--- src/rtl/vend_pkg.sv ---
// Shared state encoding, coin values and item pricing for the vending controller.
package vend_pkg;

  typedef enum logic [1:0] {IDLE, VEND, CHANGE} state_t;

  localparam int unsigned QUARTER_C = 25;
  localparam int unsigned DIME_C    = 10;
  localparam int unsigned NICKEL_C  = 5;

  function automatic int unsigned price(input int unsigned idx,
                                        input int unsigned base,
                                        input int unsigned step);
    return base + idx * step;
  endfunction

endpackage

--- src/rtl/vend_fsm_ctrl_change_maker.sv ---
// Greedy change dispenser: removes one coin from the credit per enabled cycle
// and keeps saturating 4-bit counts of the coins returned.
module change_maker
  import vend_pkg::*;
#(
  parameter int CREDIT_W = 7
) (
  input  logic                i_clk,
  input  logic                i_rst,
  input  logic                i_en,
  input  logic                i_clr,
  input  logic [CREDIT_W-1:0] i_credit,
  output logic [CREDIT_W-1:0] o_credit_nxt,
  output logic [3:0]          o_quarters,
  output logic [3:0]          o_dimes,
  output logic [3:0]          o_nickels
);

  logic [CREDIT_W-1:0] w_coin;
  logic [1:0]          w_sel;
  logic [3:0]          r_quarters;
  logic [3:0]          r_dimes;
  logic [3:0]          r_nickels;

  function automatic logic [3:0] sat_inc(input logic [3:0] v);
    return (v == 4'hF) ? v : v + 4'd1;
  endfunction

  always_comb begin
    w_coin = CREDIT_W'(NICKEL_C);
    w_sel  = 2'd2;
    if (i_credit >= CREDIT_W'(QUARTER_C)) begin
      w_coin = CREDIT_W'(QUARTER_C);
      w_sel  = 2'd0;
    end else if (i_credit >= CREDIT_W'(DIME_C)) begin
      w_coin = CREDIT_W'(DIME_C);
      w_sel  = 2'd1;
    end
  end

  assign o_credit_nxt = i_credit - w_coin;

  always_ff @(posedge i_clk) begin
    if (i_rst || i_clr) begin
      r_quarters <= '0;
      r_dimes    <= '0;
      r_nickels  <= '0;
    end else if (i_en) begin
      case (w_sel)
        2'd0:    r_quarters <= sat_inc(r_quarters);
        2'd1:    r_dimes    <= sat_inc(r_dimes);
        default: r_nickels  <= sat_inc(r_nickels);
      endcase
    end
  end

  assign o_quarters = r_quarters;
  assign o_dimes    = r_dimes;
  assign o_nickels  = r_nickels;

endmodule

--- src/rtl/vend_fsm_ctrl.sv ---
// Vending controller: coin edge detection, bounded credit, item vend and greedy change.
// Define AUTO_CHANGE_EN to return leftover credit automatically after each vend.
module vend_fsm_ctrl
  import vend_pkg::*;
#(
  parameter int NUM_ITEMS   = 4,
  parameter int BASE_PRICE  = 25,
  parameter int PRICE_STEP  = 10,
  parameter int MAX_CREDIT  = 95,
  parameter int CREDIT_W    = 7,
  parameter int VEND_CYCLES = 4
) (
  input  logic                 Clock,
  input  logic                 Reset,
  input  logic                 Quarters,
  input  logic                 Dimes,
  input  logic                 Nickles,
  input  logic [NUM_ITEMS-1:0] Buy,
  input  logic                 Refund,
  output logic [NUM_ITEMS-1:0] Vending,
  output logic [CREDIT_W-1:0]  Credit,
  output logic                 Busy,
  output logic                 Reject,
  output logic                 ChangeDone,
  output logic [3:0]           QuarterOut,
  output logic [3:0]           DimeOut,
  output logic [3:0]           NickelOut
);

  localparam int PW    = CREDIT_W + 1;
  localparam int CNT_W = (VEND_CYCLES > 1) ? $clog2(VEND_CYCLES) : 1;

  state_t               r_state;
  state_t               w_state_nxt;
  logic [CREDIT_W-1:0]  r_credit;
  logic [CREDIT_W-1:0]  w_credit_nxt;
  logic [NUM_ITEMS-1:0] r_vending;
  logic [NUM_ITEMS-1:0] w_vending_nxt;
  logic [CNT_W-1:0]     r_cnt;
  logic [CNT_W-1:0]     w_cnt_nxt;
  logic                 r_reject;
  logic                 w_reject_nxt;
  logic                 r_done;
  logic                 w_done_nxt;
  logic                 r_q_prev;
  logic                 r_d_prev;
  logic                 r_n_prev;
  logic                 w_q_edge;
  logic                 w_d_edge;
  logic                 w_n_edge;
  logic                 w_coin_any;
  logic [PW-1:0]        w_sum;
  logic [PW-1:0]        w_total;
  logic [PW-1:0]        w_base;
  logic [PW-1:0]        w_price;
  logic                 w_chg_clr;
  logic                 w_chg_en;
  logic [CREDIT_W-1:0]  w_chg_credit;

  assign w_q_edge   = Quarters & ~r_q_prev;
  assign w_d_edge   = Dimes    & ~r_d_prev;
  assign w_n_edge   = Nickles  & ~r_n_prev;
  assign w_coin_any = w_q_edge | w_d_edge | w_n_edge;

  assign w_sum   = (w_q_edge ? PW'(QUARTER_C) : '0)
                 + (w_d_edge ? PW'(DIME_C)    : '0)
                 + (w_n_edge ? PW'(NICKEL_C)  : '0);
  assign w_total = {1'b0, r_credit} + w_sum;

  always_comb begin
    w_price = '0;
    for (int i = 0; i < NUM_ITEMS; i++) begin
      if (Buy[i]) w_price = PW'(price(i, BASE_PRICE, PRICE_STEP));
    end
  end

  // Coins are folded into the credit before the price compare so a last coin can complete a purchase.
  always_comb begin
    w_state_nxt   = r_state;
    w_credit_nxt  = r_credit;
    w_vending_nxt = r_vending;
    w_cnt_nxt     = r_cnt;
    w_reject_nxt  = 1'b0;
    w_done_nxt    = 1'b0;
    w_chg_clr     = 1'b0;
    w_base        = {1'b0, r_credit};
    case (r_state)
      IDLE: begin
        if (w_coin_any) begin
          if (w_total <= PW'(MAX_CREDIT)) w_base = w_total;
          else                            w_reject_nxt = 1'b1;
        end
        w_credit_nxt = CREDIT_W'(w_base);
        if ($onehot(Buy)) begin
          if (w_base >= w_price) begin
            w_credit_nxt  = CREDIT_W'(w_base - w_price);
            w_state_nxt   = VEND;
            w_vending_nxt = Buy;
            w_cnt_nxt     = CNT_W'(VEND_CYCLES - 1);
          end else begin
            w_reject_nxt = 1'b1;
          end
        end else if (Refund && (w_base != '0)) begin
          w_state_nxt = CHANGE;
          w_chg_clr   = 1'b1;
        end
      end
      VEND: begin
        w_reject_nxt = w_coin_any;
        if (r_cnt == '0) begin
          w_vending_nxt = '0;
`ifdef AUTO_CHANGE_EN
          if (r_credit != '0) begin
            w_state_nxt = CHANGE;
            w_chg_clr   = 1'b1;
          end else begin
            w_state_nxt = IDLE;
          end
`else
          w_state_nxt = IDLE;
`endif
        end else begin
          w_cnt_nxt = r_cnt - 1'b1;
        end
      end
      CHANGE: begin
        w_reject_nxt = w_coin_any;
        if (r_credit == '0) begin
          w_state_nxt = IDLE;
          w_done_nxt  = 1'b1;
        end else begin
          w_credit_nxt = w_chg_credit;
        end
      end
      default: w_state_nxt = IDLE;
    endcase
  end

  // Edge registers reset high so a coin input held through reset is not counted.
  always_ff @(posedge Clock) begin
    if (Reset) begin
      r_state   <= IDLE;
      r_credit  <= '0;
      r_vending <= '0;
      r_cnt     <= '0;
      r_reject  <= 1'b0;
      r_done    <= 1'b0;
      r_q_prev  <= 1'b1;
      r_d_prev  <= 1'b1;
      r_n_prev  <= 1'b1;
    end else begin
      r_state   <= w_state_nxt;
      r_credit  <= w_credit_nxt;
      r_vending <= w_vending_nxt;
      r_cnt     <= w_cnt_nxt;
      r_reject  <= w_reject_nxt;
      r_done    <= w_done_nxt;
      r_q_prev  <= Quarters;
      r_d_prev  <= Dimes;
      r_n_prev  <= Nickles;
    end
  end

  assign w_chg_en = (r_state == CHANGE) && (r_credit != '0);

  change_maker #(
    .CREDIT_W(CREDIT_W)
  ) u_change_maker (
    .i_clk        (Clock),
    .i_rst        (Reset),
    .i_en         (w_chg_en),
    .i_clr        (w_chg_clr),
    .i_credit     (r_credit),
    .o_credit_nxt (w_chg_credit),
    .o_quarters   (QuarterOut),
    .o_dimes      (DimeOut),
    .o_nickels    (NickelOut)
  );

  assign Vending    = r_vending;
  assign Credit     = r_credit;
  assign Busy       = (r_state != IDLE);
  assign Reject     = r_reject;
  assign ChangeDone = r_done;

endmodule

--- config.mk ---
export PLATFORM = asap7
export DESIGN_NAME = vend_fsm_ctrl
export DESIGN_NICKNAME = d
export VERILOG_FILES = /design/src/rtl/vend_pkg.sv /design/src/rtl/vend_fsm_ctrl_change_maker.sv /design/src/rtl/vend_fsm_ctrl.sv
export SDC_FILE = /design/constraint.sdc
export NUM_CORES = 1
export LEC_CHECK = 0
export BUFFER_PORTS_ARGS = -buffer_cell BUFx4_ASAP7_75t_R
export CORE_MARGIN = 2
export CORE_UTILIZATION = 45
export CORNER = TC
export DETAILED_ROUTE_END_ITERATION = 10
export GPL_ROUTABILITY_DRIVEN = 0
export GPL_TIMING_DRIVEN = 0
export PLACE_DENSITY = 0.71
export RECOVER_POWER = 25
export SLEW_MARGIN = 20
export SYNTH_ARGS = -nofsm -noshare
export SYNTH_HDL_FRONTEND = slang
export SYNTH_HIERARCHICAL = 1
export SYNTH_MINIMUM_KEEP_SIZE = 0
export SYNTH_SLANG_ARGS = --single-unit
--- constraint.sdc ---
# times in ps, capacitances in fF
create_clock -name Clock -period 1210 [get_ports Clock]
set_input_delay 0 -clock Clock [delete_from_list [all_inputs] [get_ports Clock]]
set_output_delay 0 -clock Clock [all_outputs]
set_load 2 [all_outputs]
==> results of run 1 <==
## worst paths after layout
kind	end	slack, ps	start
worst max-delay path	Credit[5]$_SDFFE_PP0P_	451	r_q_prev$_SDFF_PP1_
worst min-delay path	u_change_maker/o_quarters[3]$_SDFFE_PP0P_	3	Reset
worst max register to register	Credit[5]$_SDFFE_PP0P_	451	r_q_prev$_SDFF_PP1_
worst min register to register	u_change_maker/o_nickels[3]$_SDFFE_PP0P_	53	u_change_maker/o_nickels[3]$_SDFFE_PP0P_
## sequential cells by signal, indices dropped and copies added, names as in the netlist
signal	cells
r_d_prev	1
u_change_maker/o_nickels	4
r_q_prev	1
Credit	7
ChangeDone	1
r_cnt	2
r_n_prev	1
u_change_maker/o_quarters	4
u_change_maker/o_dimes	4
Reject	1
r_state	2
Vending	4
## final cells by class
| class | count | area, sq um |
|---|---|---|
| fill | 517 | 41.6 |
| multi-input combinational | 272 | 30.2 |
| sequential | 32 | 9.33 |
| timing repair buffer | 45 | 4.27 |
| inverter | 51 | 2.41 |
| tap | 70 | 2.04 |
| buffer | 15 | 1.43 |
| clock buffer | 7 | 0.598 |
## metal layers
layer	GRT usage, %	routed length, um	up-vias
M5	1.61	25	0
M6	0	0	0
M1	-	-	1384
M3	11.9	466	171
M7	0	0	-
M4	1.27	71	27
M2	12.7	359	1850
## synthesized netlist by cell type, types with 3 or more instances
cell type,count,area (sq um)
NOR2x1,16,1.40
XNOR2x1,3,0.525
XOR2x2,5,0.802
NAND2x1,20,1.75
AO221x2,3,0.481
BUFx6f,3,0.437
INVx1,45,1.97
INVx2,4,0.233
BUFx2,7,0.510
AO32x1,9,1.05
DFFHQNx1,32,9.33
AO21x1,28,2.45
OR4x1,7,0.714
OA21x2,22,2.25
XNOR2x2,13,2.08
AOI21x1,7,0.816
AND2x2,17,1.49
AND3x1,16,1.40
BUFx3,3,0.262
FAx1,7,1.43
AND4x1,6,0.612
MAJx2,4,0.525
OA211x2,18,2.10
AO221x1,5,0.729
OR3x1,21,1.84
NAND2x2,3,0.437
OAI21x1,8,0.933
OR2x2,10,0.875
OR2x4,3,0.350
## tightest hold or removal path, stage by stage
cell,delay [ps]
BUFx2,13
BUFx4,23
OR2x2,26
AOI21x1,10
## power breakdown
part	switching [W]	leakage, nW	internal (W)
logic	0.0000959	38.9	0.0000985
clock network	0.0000108	0.614	0.00000721
registers	0.00000491	7.09	0.0000413
## cell families (layout without fill, tap and decap cells)
| family | Yosys count | count (layout) | synth area share (%) |
|---|---|---|---|
| buf+inv | 66 | 118 | 8.84 |
| flops | 32 | 32 | 21.5 |
| compound gates | 110 | 110 | 28.5 |
| fa+ha+maj | 12 | 12 | 4.84 |
| simple gates | 129 | 129 | 28.4 |
| xor+xnor | 21 | 21 | 7.87 |
## through the flow
| step | hold WS, ps | utilization, % | instance area [sq um] | power, W |
|---|---|---|---|---|
| 2_1_floorplan | 10.7 | - | 43.4 | 0.000215 |
| 3_3_place_gp | 35.9 | 53.2 | 48.9 | 0.000239 |
| 3_5_place_dp | 36.1 | 53.2 | 48.9 | 0.000240 |
| 4_1_cts | 0.185 | 54.7 | 50.2 | 0.000258 |
| 5_1_grt | 1.03 | 54.7 | 50.3 | 0.000268 |
| 6_report | 2.52 | 54.7 | 50.3 | 0.000259 |
## repair_timing
item	in CTS	in global routing
hold buffers	10	1
hold endpoints to repair	15	1
setup endpoints to repair	0	0
==> flow_metrics.py, run 1 <==
metrics = {
    "outcome": {
        "status": "finished, final reports clean",
    },
    "floorplanning": {
        "initial_utilization_pct": 47.2,
        "die_area_sq_um": 191,
        "fp-row-count": 35,
        "die_w_um": 13.8,
        "coreArea_sq_um": 91.9,
        "top_level_ports": 36,
        "die-height_um": 13.8,
    },
    "power_and_ir_drop": {
        "p_leak_nw": 46.6,
        "power.density_nw_per_um2": 5140,
        "max-vdd-ir-drop_uv": 1570,
    },
    "drt": {
        "dr.pass1.iters": 4,
        "ant_nets": 0,
        "drc_errors": 0,
        "route.vias.total": 3432,
        "drt_iter0_markers": 97,
        "vias_per_cell": 6.98,
        "wl_per_cell_um": 1.87,
        "wl_um": 922,
    },
    "final_layout": {
        "finish.net_count": 439,
        "antennaDiodeCount": 0,
        "final_cell_mix": "INVx1, BUFx4, DFFHQNx1",
        "drive_gt1_share_pct": 42.7,
        "final_common_cell": "INVx1",
        "stdcell_count": 492,
        "syn_to_final_growth_pct": 15.9,
    },
    "timing": {
        "tns_ps": 0,
        "rsz0062_at_grt": "false",
        "slew_viol_final": 0,
        "tightestPinTransition_ps": 99.9,
        "finalClockSkew_ps": 5.07,
        "min_period_ps": 759,
        "final-setup-viol-count": 0,
        "timing_hold_violations_final": 0,
        "slew_headroom_pct": 68.8,
        "layout_setup_ws_ps": 451,
        "max_freq_mhz": 1320,
        "fin_crit_sh_pct": 62.7,
    },
    "global_routing": {
        "grt_pass1_wl_mm": 1.50,
        "track_usage_pct": 5.71,
        "grt_pass1_vias": 3196,
        "grt_max_degree": 16,
        "overflow": 0,
    },
    "setup_path": {
        "cpPeakStageDelay_ps": 91,
        "critPathMostFrequentCell": "FAx1",
        "critical_path_required_ps": 1260,
        "worstSetupPathType": "reg -> reg",
        "r2r_cells": 20,
        "crit_slowest_cell": "FAx1",
        "critPathCaptureType": "flop",
        "worstSetupStartpointType": "flop",
        "worstPathMaxFanout": 7,
        "cp_top_family": "adder cells",
        "crit_arrival_ps": 808,
        "cp_num_cells": 20,
        "crit_chain": "NAND2x2 -> FAx1 -> INVx1 -> AO221x1 -> INVx4 -> FAx1 -> XNOR2x1 -> OR3x1 -> AND2x6 -> MAJx2 -> AO21x1 -> AO21x1 -> FAx1 -> INVx1 -> FAx1 -> OA21x2 -> MAJx2 -> XNOR2x2 -> AO221x1 -> AO33x2",
        "crit_buf_inv": 3,
    },
    "yosys": {
        "syn_avg_cell_area_sq_um": 0.117,
        "syn_inst": 370,
        "ys_types": 49,
        "synthesis.area_sq_um": 43.4,
        "synth_warnings": 33,
        "ys_seq_area_share_pct": 21.5,
        "syn_nets": 387,
        "async_flop_share_pct": 0,
        "synth-seq-cells": 32,
        "ys.flop_type": "DFFHQNx1",
    },
    "worst_hold_path": {
        "holdPathStages": 4,
        "hold_class": "in -> reg",
    },
    "clock_tree": {
        "cts_tree": "built",
        "clk_pin_slew_ps": 32,
        "cts-root-buf": "BUFx2",
        "clock_latency_ps": 52,
        "clock_sinks": 32,
        "cts.repair.resized": 0,
        "cts_setup_buffers": 0,
        "clockBufferDepth": 2,
        "htreeDepth": 2,
        "numCtsBuffers": 5,
    },
    "placement": {
        "place_ws_ps": 462,
        "portBuffers": 34,
        "dp_hpwl_um": 724,
        "place_inst": 474,
    },
    "job": {
        "drv_cap": 0,
    },
}
(Power assumes the default switching activity.)
==> run 2, diff against run 1 <==
- clock period: 1210 -> 730 ps (I/O delays scaled with it)
==> run 2 against run 1 <==
Against the previous run: power rose by 69%; worst hold slack got worse by 0.51 ps; non-clock buffer count rose by 12; cell count rose by 2.4%; count of clock-buffer cells in the layout did not move; utilization rose by 1.3 points; clock power rose by 66%; global-route usage barely moved; flip-flop and latch count did not move; final area rose by 2.3%; critical path type unchanged.
==> flow_metrics.py, run 2 (synthesized netlist as in run 1, its figures left out) <==
metrics = {
    "global_routing": {
        "track_usage_pct": 5.75,
        "grt_pass1_wl_mm": 1.51,
        "overflow": 0,
        "grt_pass1_vias": 3216,
        "grt_max_degree": 16,
    },
    "power_and_ir_drop": {
        "switchingPower_w": 0.000187,
        "power.density_nw_per_um2": 8490,
        "p_seq_share_pct": 17.6,
        "p_int_w": 0.000250,
        "max-vdd-ir-drop_uv": 2620,
        "comb_power_share_pct": 75.6,
        "clkPwrFrac_pct": 6.8,
        "total_power_w": 0.000437,
        "p_leak_nw": 48.8,
        "p_sw_share_pct": 42.7,
    },
    "floorplanning": {
        "initial_utilization_pct": 47.2,
        "top_level_ports": 36,
        "die_area_sq_um": 191,
        "die-height_um": 13.8,
        "coreArea_sq_um": 91.9,
        "fp-row-count": 35,
        "die_w_um": 13.8,
    },
    "worst_hold_path": {
        "hold_end": "u_change_maker/o_quarters[3]$_SDFFE_PP0P_",
        "hold_class": "in -> reg",
        "holdPathStages": 4,
        "hold_path_startpoint": "Reset",
    },
    "setup_path": {
        "reg2reg_from": "r_q_prev$_SDFF_PP1_",
        "critPathCaptureType": "flop",
        "crit_arrival_ps": 758,
        "r2r-end": "Credit[5]$_SDFFE_PP0P_",
        "r2r_cells": 20,
        "critical_path_required_ps": 780,
        "worstPathMaxFanout": 5,
        "r2r_slack_ps": 22,
        "worstSetupStartpointType": "flop",
        "worstSetupPathType": "reg -> reg",
    },
    "final_layout": {
        "antennaDiodeCount": 0,
        "syn_to_final_growth_pct": 18.7,
        "drive_gt1_share_pct": 45.4,
        "finish.net_count": 451,
        "final_common_cell": "INVx1",
        "fillers": 514,
        "largest_reg_flops": 7,
        "final_cell_mix": "INVx1, BUFx4, DFFHQNx1",
        "final_core_util_pct": 56.0,
    },
    "clock_tree": {
        "clock_latency_ps": 52,
        "clockBufferDepth": 2,
        "clock_sinks": 32,
        "clk_pin_slew_ps": 33,
        "cts_tree": "built",
        "cts-root-buf": "BUFx2",
        "numCtsBuffers": 5,
        "htreeDepth": 2,
    },
    "placement": {
        "place_ws_ps": -18.3,
        "dp_hpwl_um": 724,
        "portBuffers": 34,
    },
    "timing": {
        "timing_hold_violations_final": 0,
        "min_period_ps": 708,
        "max_freq_mhz": 1410,
        "layout_setup_ws_ps": 21.9,
        "slew_headroom_pct": 71.6,
        "fin_crit_sh_pct": 97.0,
        "slew_viol_final": 0,
        "hold_ws_ps": 2.01,
        "finalClockSkew_ps": 5.08,
        "final-setup-viol-count": 0,
        "tightestPinTransition_ps": 90.9,
    },
    "drt": {
        "vias_per_cell": 6.92,
        "drt_iter0_markers": 113,
        "dr.pass1.iters": 4,
        "route.vias.total": 3488,
        "wl_per_cell_um": 1.86,
        "drc_errors": 0,
        "ant_nets": 0,
        "wl_um": 937,
    },
    "outcome": {
        "status": "finished, final reports clean",
    },
    "job": {
        "drv_cap": 0,
    },
}
## run 2: cell types whose count changed in the layout (fill, tap and decap cells not counted), sizes merged
| cell | change |
|---|---|
| BUF | +12 |
## run 2: cell type report
type	instances	area [sq um]	area share [%]
Buffer	15	1.43	2.78
Clock buffer	7	0.598	1.16
Inverter	51	2.42	4.70
Multi-Input combinational cell	272	30.2	58.8
Sequential cell	32	9.35	18.2
Tap cell	70	2.04	3.97
Timing Repair Buffer	57	5.38	10.5
## run 2: how the worst max path moves through the flow
stage / cells after the start / start / slack (ps) / endpoint
after CTS: 23 / r_q_prev$_SDFF_PP1_ / 4 / Credit[5]$_SDFFE_PP0P_
after floorplan: 20 / r_q_prev$_SDFF_PP1_ / 27 / Credit[5]$_SDFFE_PP0P_
after global placement: 20 / r_q_prev$_SDFF_PP1_ / -13 / Credit[5]$_SDFFE_PP0P_
after detailed placement: 20 / r_q_prev$_SDFF_PP1_ / -18 / Credit[5]$_SDFFE_PP0P_
final: 20 / r_q_prev$_SDFF_PP1_ / 22 / Credit[5]$_SDFFE_PP0P_
after global routing: 20 / r_q_prev$_SDFF_PP1_ / -0.5 / Credit[5]$_SDFFE_PP0P_
## run 2: power by group through the flow
stage                     registers [W]  clock network, W  logic [W]
after CTS                     0.0000765         0.0000302   0.000323
after detailed placement      0.0000788                 0   0.000320
after global routing          0.0000773         0.0000317   0.000345
after global placement        0.0000789                 0   0.000318
final                         0.0000768         0.0000298   0.000330
after floorplan               0.0000776                 0   0.000279
## run 2: worst max-delay path: stages, from the launching register on
cell	delay, ps
DFFHQNx1	62
NAND2x2	24
FAx1	74
INVx1	15
AO221x2	45
INVx4	12
FAx1	23
XNOR2x1	36
OR3x2	47
AND2x6	29
MAJx2	31
AO21x2	29
AO21x1	28
FAx1	30
INVx1	21
FAx1	35
OA21x2	32
MAJx2	24
XNOR2x2	38
AO221x1	30
AO33x2	38
## run 2: timing repair
action,in CTS,in global routing
gates resized for setup,0,5
endpoints found under the setup margin,9,10
hold endpoints to repair,15,1
hold buffers,10,1
setup buffers,5,7
pin swaps,3,9
## run 2: per-layer routing
metal	GRT usage, %	vias up	wire (um)
M1	-	1410	-
M2	12.8	1871	361
M3	12.0	182	480
M4	1.27	25	69
M5	1.61	0	25
M6	0	0	0
M7	0	-	0
## run 2: through the flow
stage | instance area (sq um) | TNS, ps | std cells
final | 51.5 | 0 | 504
after global routing | 51.5 | -0.469 | 504
after CTS | 50.7 | 0 | 496
after detailed placement | 48.9 | -76.1 | 474
after global placement | 48.9 | -26.0 | 474
after floorplan | 43.4 | 0 | 370
==> run 3, diff against run 2 <==
- PLACE_DENSITY: 0.71 -> 0.7
- SKIP_LAST_GASP: unset -> 1
- SYNTH_HIERARCHICAL: 1 -> unset
- SYNTH_MINIMUM_KEEP_SIZE: 0 -> unset
==> run 3 against run 2 <==
Against the previous run: power fell by 14%; global-route usage up 0.11 points; largest cell class unchanged; maximum frequency down 2.4%; critical path depth rose by 5; synthesized cell count up 1.6%; highest routed layer unchanged.
==> flow_metrics.py, run 3 <==
metrics = {
    "global_routing": {
        "grt_pass1_vias": 3217,
        "grt_pass1_wl_mm": 1.53,
        "track_usage_pct": 5.86,
        "grt_max_degree": 11,
        "overflow": 0,
    },
    "yosys": {
        "ys_types": 43,
        "synth_top_area_share_pct": 20.9,
        "ys_seq_area_share_pct": 20.9,
        "synth_warnings": 1,
        "yosys.area.top_type": "DFFHQNx1",
        "syn_avg_cell_area_sq_um": 0.118,
        "syn_nets": 393,
        "synth_most_common_cell": "INVx1",
        "synth-seq-cells": 32,
        "syn_inst": 376,
        "ys_top_cells_by_count": "INVx1, DFFHQNx1, OA21x2, OR3x1, AO21x1",
        "async_flop_share_pct": 0,
        "ys_top_cells_by_area": "DFFHQNx1, OA21x2, OR3x1",
        "synthesis.area_sq_um": 44.5,
        "ys.flop_type": "DFFHQNx1",
    },
    "drt": {
        "wl_um": 946,
        "wl_m4_um": 81,
        "wl_per_cell_um": 1.79,
        "route.vias.total": 3465,
        "wl_m3_um": 480,
        "vias_per_cell": 6.56,
        "dr.pass1.iters": 4,
        "drc_errors": 0,
        "drt-m2-wl_um": 367,
        "ant_nets": 0,
        "drt_iter0_markers": 70,
    },
    "timing": {
        "timing_hold_violations_final": 0,
        "tightestPinTransition_ps": 69.9,
        "final-setup-viol-count": 0,
        "rsz0062_at_grt": "true",
        "finalClockSkew_ps": 4.73,
        "max_freq_mhz": 1380,
        "tns_ps": 0,
        "slew_viol_final": 0,
        "slew_headroom_pct": 78.1,
        "fin_crit_sh_pct": 99.4,
        "min_period_ps": 725,
        "hold_ws_ps": 4.92,
    },
    "floorplanning": {
        "coreArea_sq_um": 96.1,
        "fp-row-count": 36,
        "die-height_um": 13.9,
        "initial_utilization_pct": 46.4,
        "die_w_um": 13.9,
        "top_level_ports": 36,
        "die_area_sq_um": 195,
    },
    "final_layout": {
        "stdcell_count": 528,
        "drive_gt1_share_pct": 45.8,
        "multi_input_area_sq_um": 31.4,
        "fillers": 558,
        "final_area_sq_um": 54.1,
        "largest_reg_flops": 7,
        "syn_to_final_growth_pct": 21.5,
        "finish.net_count": 472,
        "antennaDiodeCount": 0,
        "seq_area_sq_um": 9.33,
        "final_core_util_pct": 56.3,
        "final_common_cell": "INVx1",
        "final_cell_mix": "INVx1, BUFx4, DFFHQNx1, BUFx2",
    },
    "setup_path": {
        "critical_path_required_ps": 777,
        "worstSetupPathType": "reg -> reg",
        "critPathMostFrequentCell": "FAx1",
        "crit_arrival_ps": 772,
        "cpPeakStageDelay_ps": 68,
        "crit_slowest_cell": "DFFHQNx1",
        "worstPathMaxFanout": 7,
        "critPathCaptureType": "flop",
        "worstSetupStartpointType": "flop",
    },
    "clock_tree": {
        "clk_pin_slew_ps": 35,
        "cts_tree": "built",
        "cts-root-buf": "BUFx2",
        "clock_sinks": 32,
        "htreeDepth": 2,
        "numCtsBuffers": 5,
        "clockBufferDepth": 2,
        "clock_latency_ps": 54,
    },
    "power_and_ir_drop": {
        "power.density_nw_per_um2": 6910,
        "max-vdd-ir-drop_uv": 1610,
        "p_leak_nw": 51.3,
    },
    "placement": {
        "dp_hpwl_um": 746,
        "portBuffers": 34,
        "dpl_cell_area_sq_um": 50.1,
        "place_inst": 482,
    },
    "job": {
        "drv_cap": 0,
    },
    "worst_hold_path": {
        "hold_class": "in -> reg",
    },
    "outcome": {
        "status": "finished, final reports clean",
    },
}
==> run 3: cell count changes in the layout (fill, tap and decap cells not counted), moves of 5 or more <==
cell     delta
AND3x1      +6
NOR2x1      -7
OR4x1       -5
BUFx3      +10
OR3x1       +7
OA31x2      +6
INVx1       +5
OA211x2    -12
OA21x2      +5
BUFx2       +9
AO31x2      +6
==> run 3: final timing paths <==
kind	slack, ps	cells after the start	start	end
max	5	25	r_q_prev$_SDFF_PP1_	Credit[0]$_SDFFE_PP0P_
min	5	4	Dimes	r_d_prev$_SDFF_PP1_
max reg2reg	5	25	r_q_prev$_SDFF_PP1_	Credit[0]$_SDFFE_PP0P_
min reg2reg	57	1	u_change_maker.o_dimes[3]$_SDFFE_PP0P_	u_change_maker.o_dimes[3]$_SDFFE_PP0P_
==> run 3: layer usage <==
layer,vias to the layer above,part of all wire (%),global-route usage [%]
M1,1428,-,-
M2,1860,39,12.7
M3,159,51,12.6
M4,18,8.6,1.96
M5,0,1.8,0.972
M6,0,0,0
M7,-,0,0
==> run 3: area by class of cell <==
type | instances | area share, %
inverters | 58 | 5.25
well taps | 72 | 3.88
clock inverters | 1 | 0.135
plain buffers | 14 | 2.05
flip-flops and latches | 32 | 17.2
clock buffers | 7 | 1.19
multi-input cells | 272 | 58.1
repair buffers | 72 | 12.2
==> run 3: kinds of logic after synthesis <==
group,share of synthesized area (%)
xor+xnor,7.30
simple gates,27.3
compound gates,31.0
buf+inv,8.77
flops,20.9
fa+ha+maj,4.68
==> run 3: critical path, delay by kind of cell, from the launching register on <==
| kind | cells | cell delay, ps |
|---|---|---|
| AOI/OAI and AO/OA | 8 | 205 |
| and+or+nand+nor | 5 | 111 |
| buffers and inverters | 5 | 99 |
| xor gates and xnor gates | 2 | 68 |
| DFF | 1 | 68 |
| adders and majority gates | 5 | 160 |
==> run 3: report_power, final <==
part / leakage, nW / switching (W) / internal, W / total (W)
sequential: 7.09 / 0.00000713 / 0.0000667 / 0.0000738
combinational: 43.4 / 0.000137 / 0.000129 / 0.000265
clock: 0.793 / 0.0000202 / 0.0000146 / 0.0000348
==> run 3: repair_timing <==
item / in CTS / in global routing
resized for setup: 5 / 0
pin swaps: 15 / 7
setup buffers: 15 / 9
endpoints found under the setup margin: 15 / 13
hold buffers: 13 / 1
endpoints found under the hold margin: 10 / 1
==> run 3: metrics by stage <==
| stage | total power, W | worst slack [ps] |
|---|---|---|
| 2_1_floorplan | 0.000290 | -21.3 |
| 3_3_place_gp | 0.000323 | -70.7 |
| 3_5_place_dp | 0.000325 | -80.5 |
| 4_1_cts | 0.000370 | -0.430 |
| 5_1_grt | 0.000390 | -24.1 |
| 6_report | 0.000374 | 4.67 |
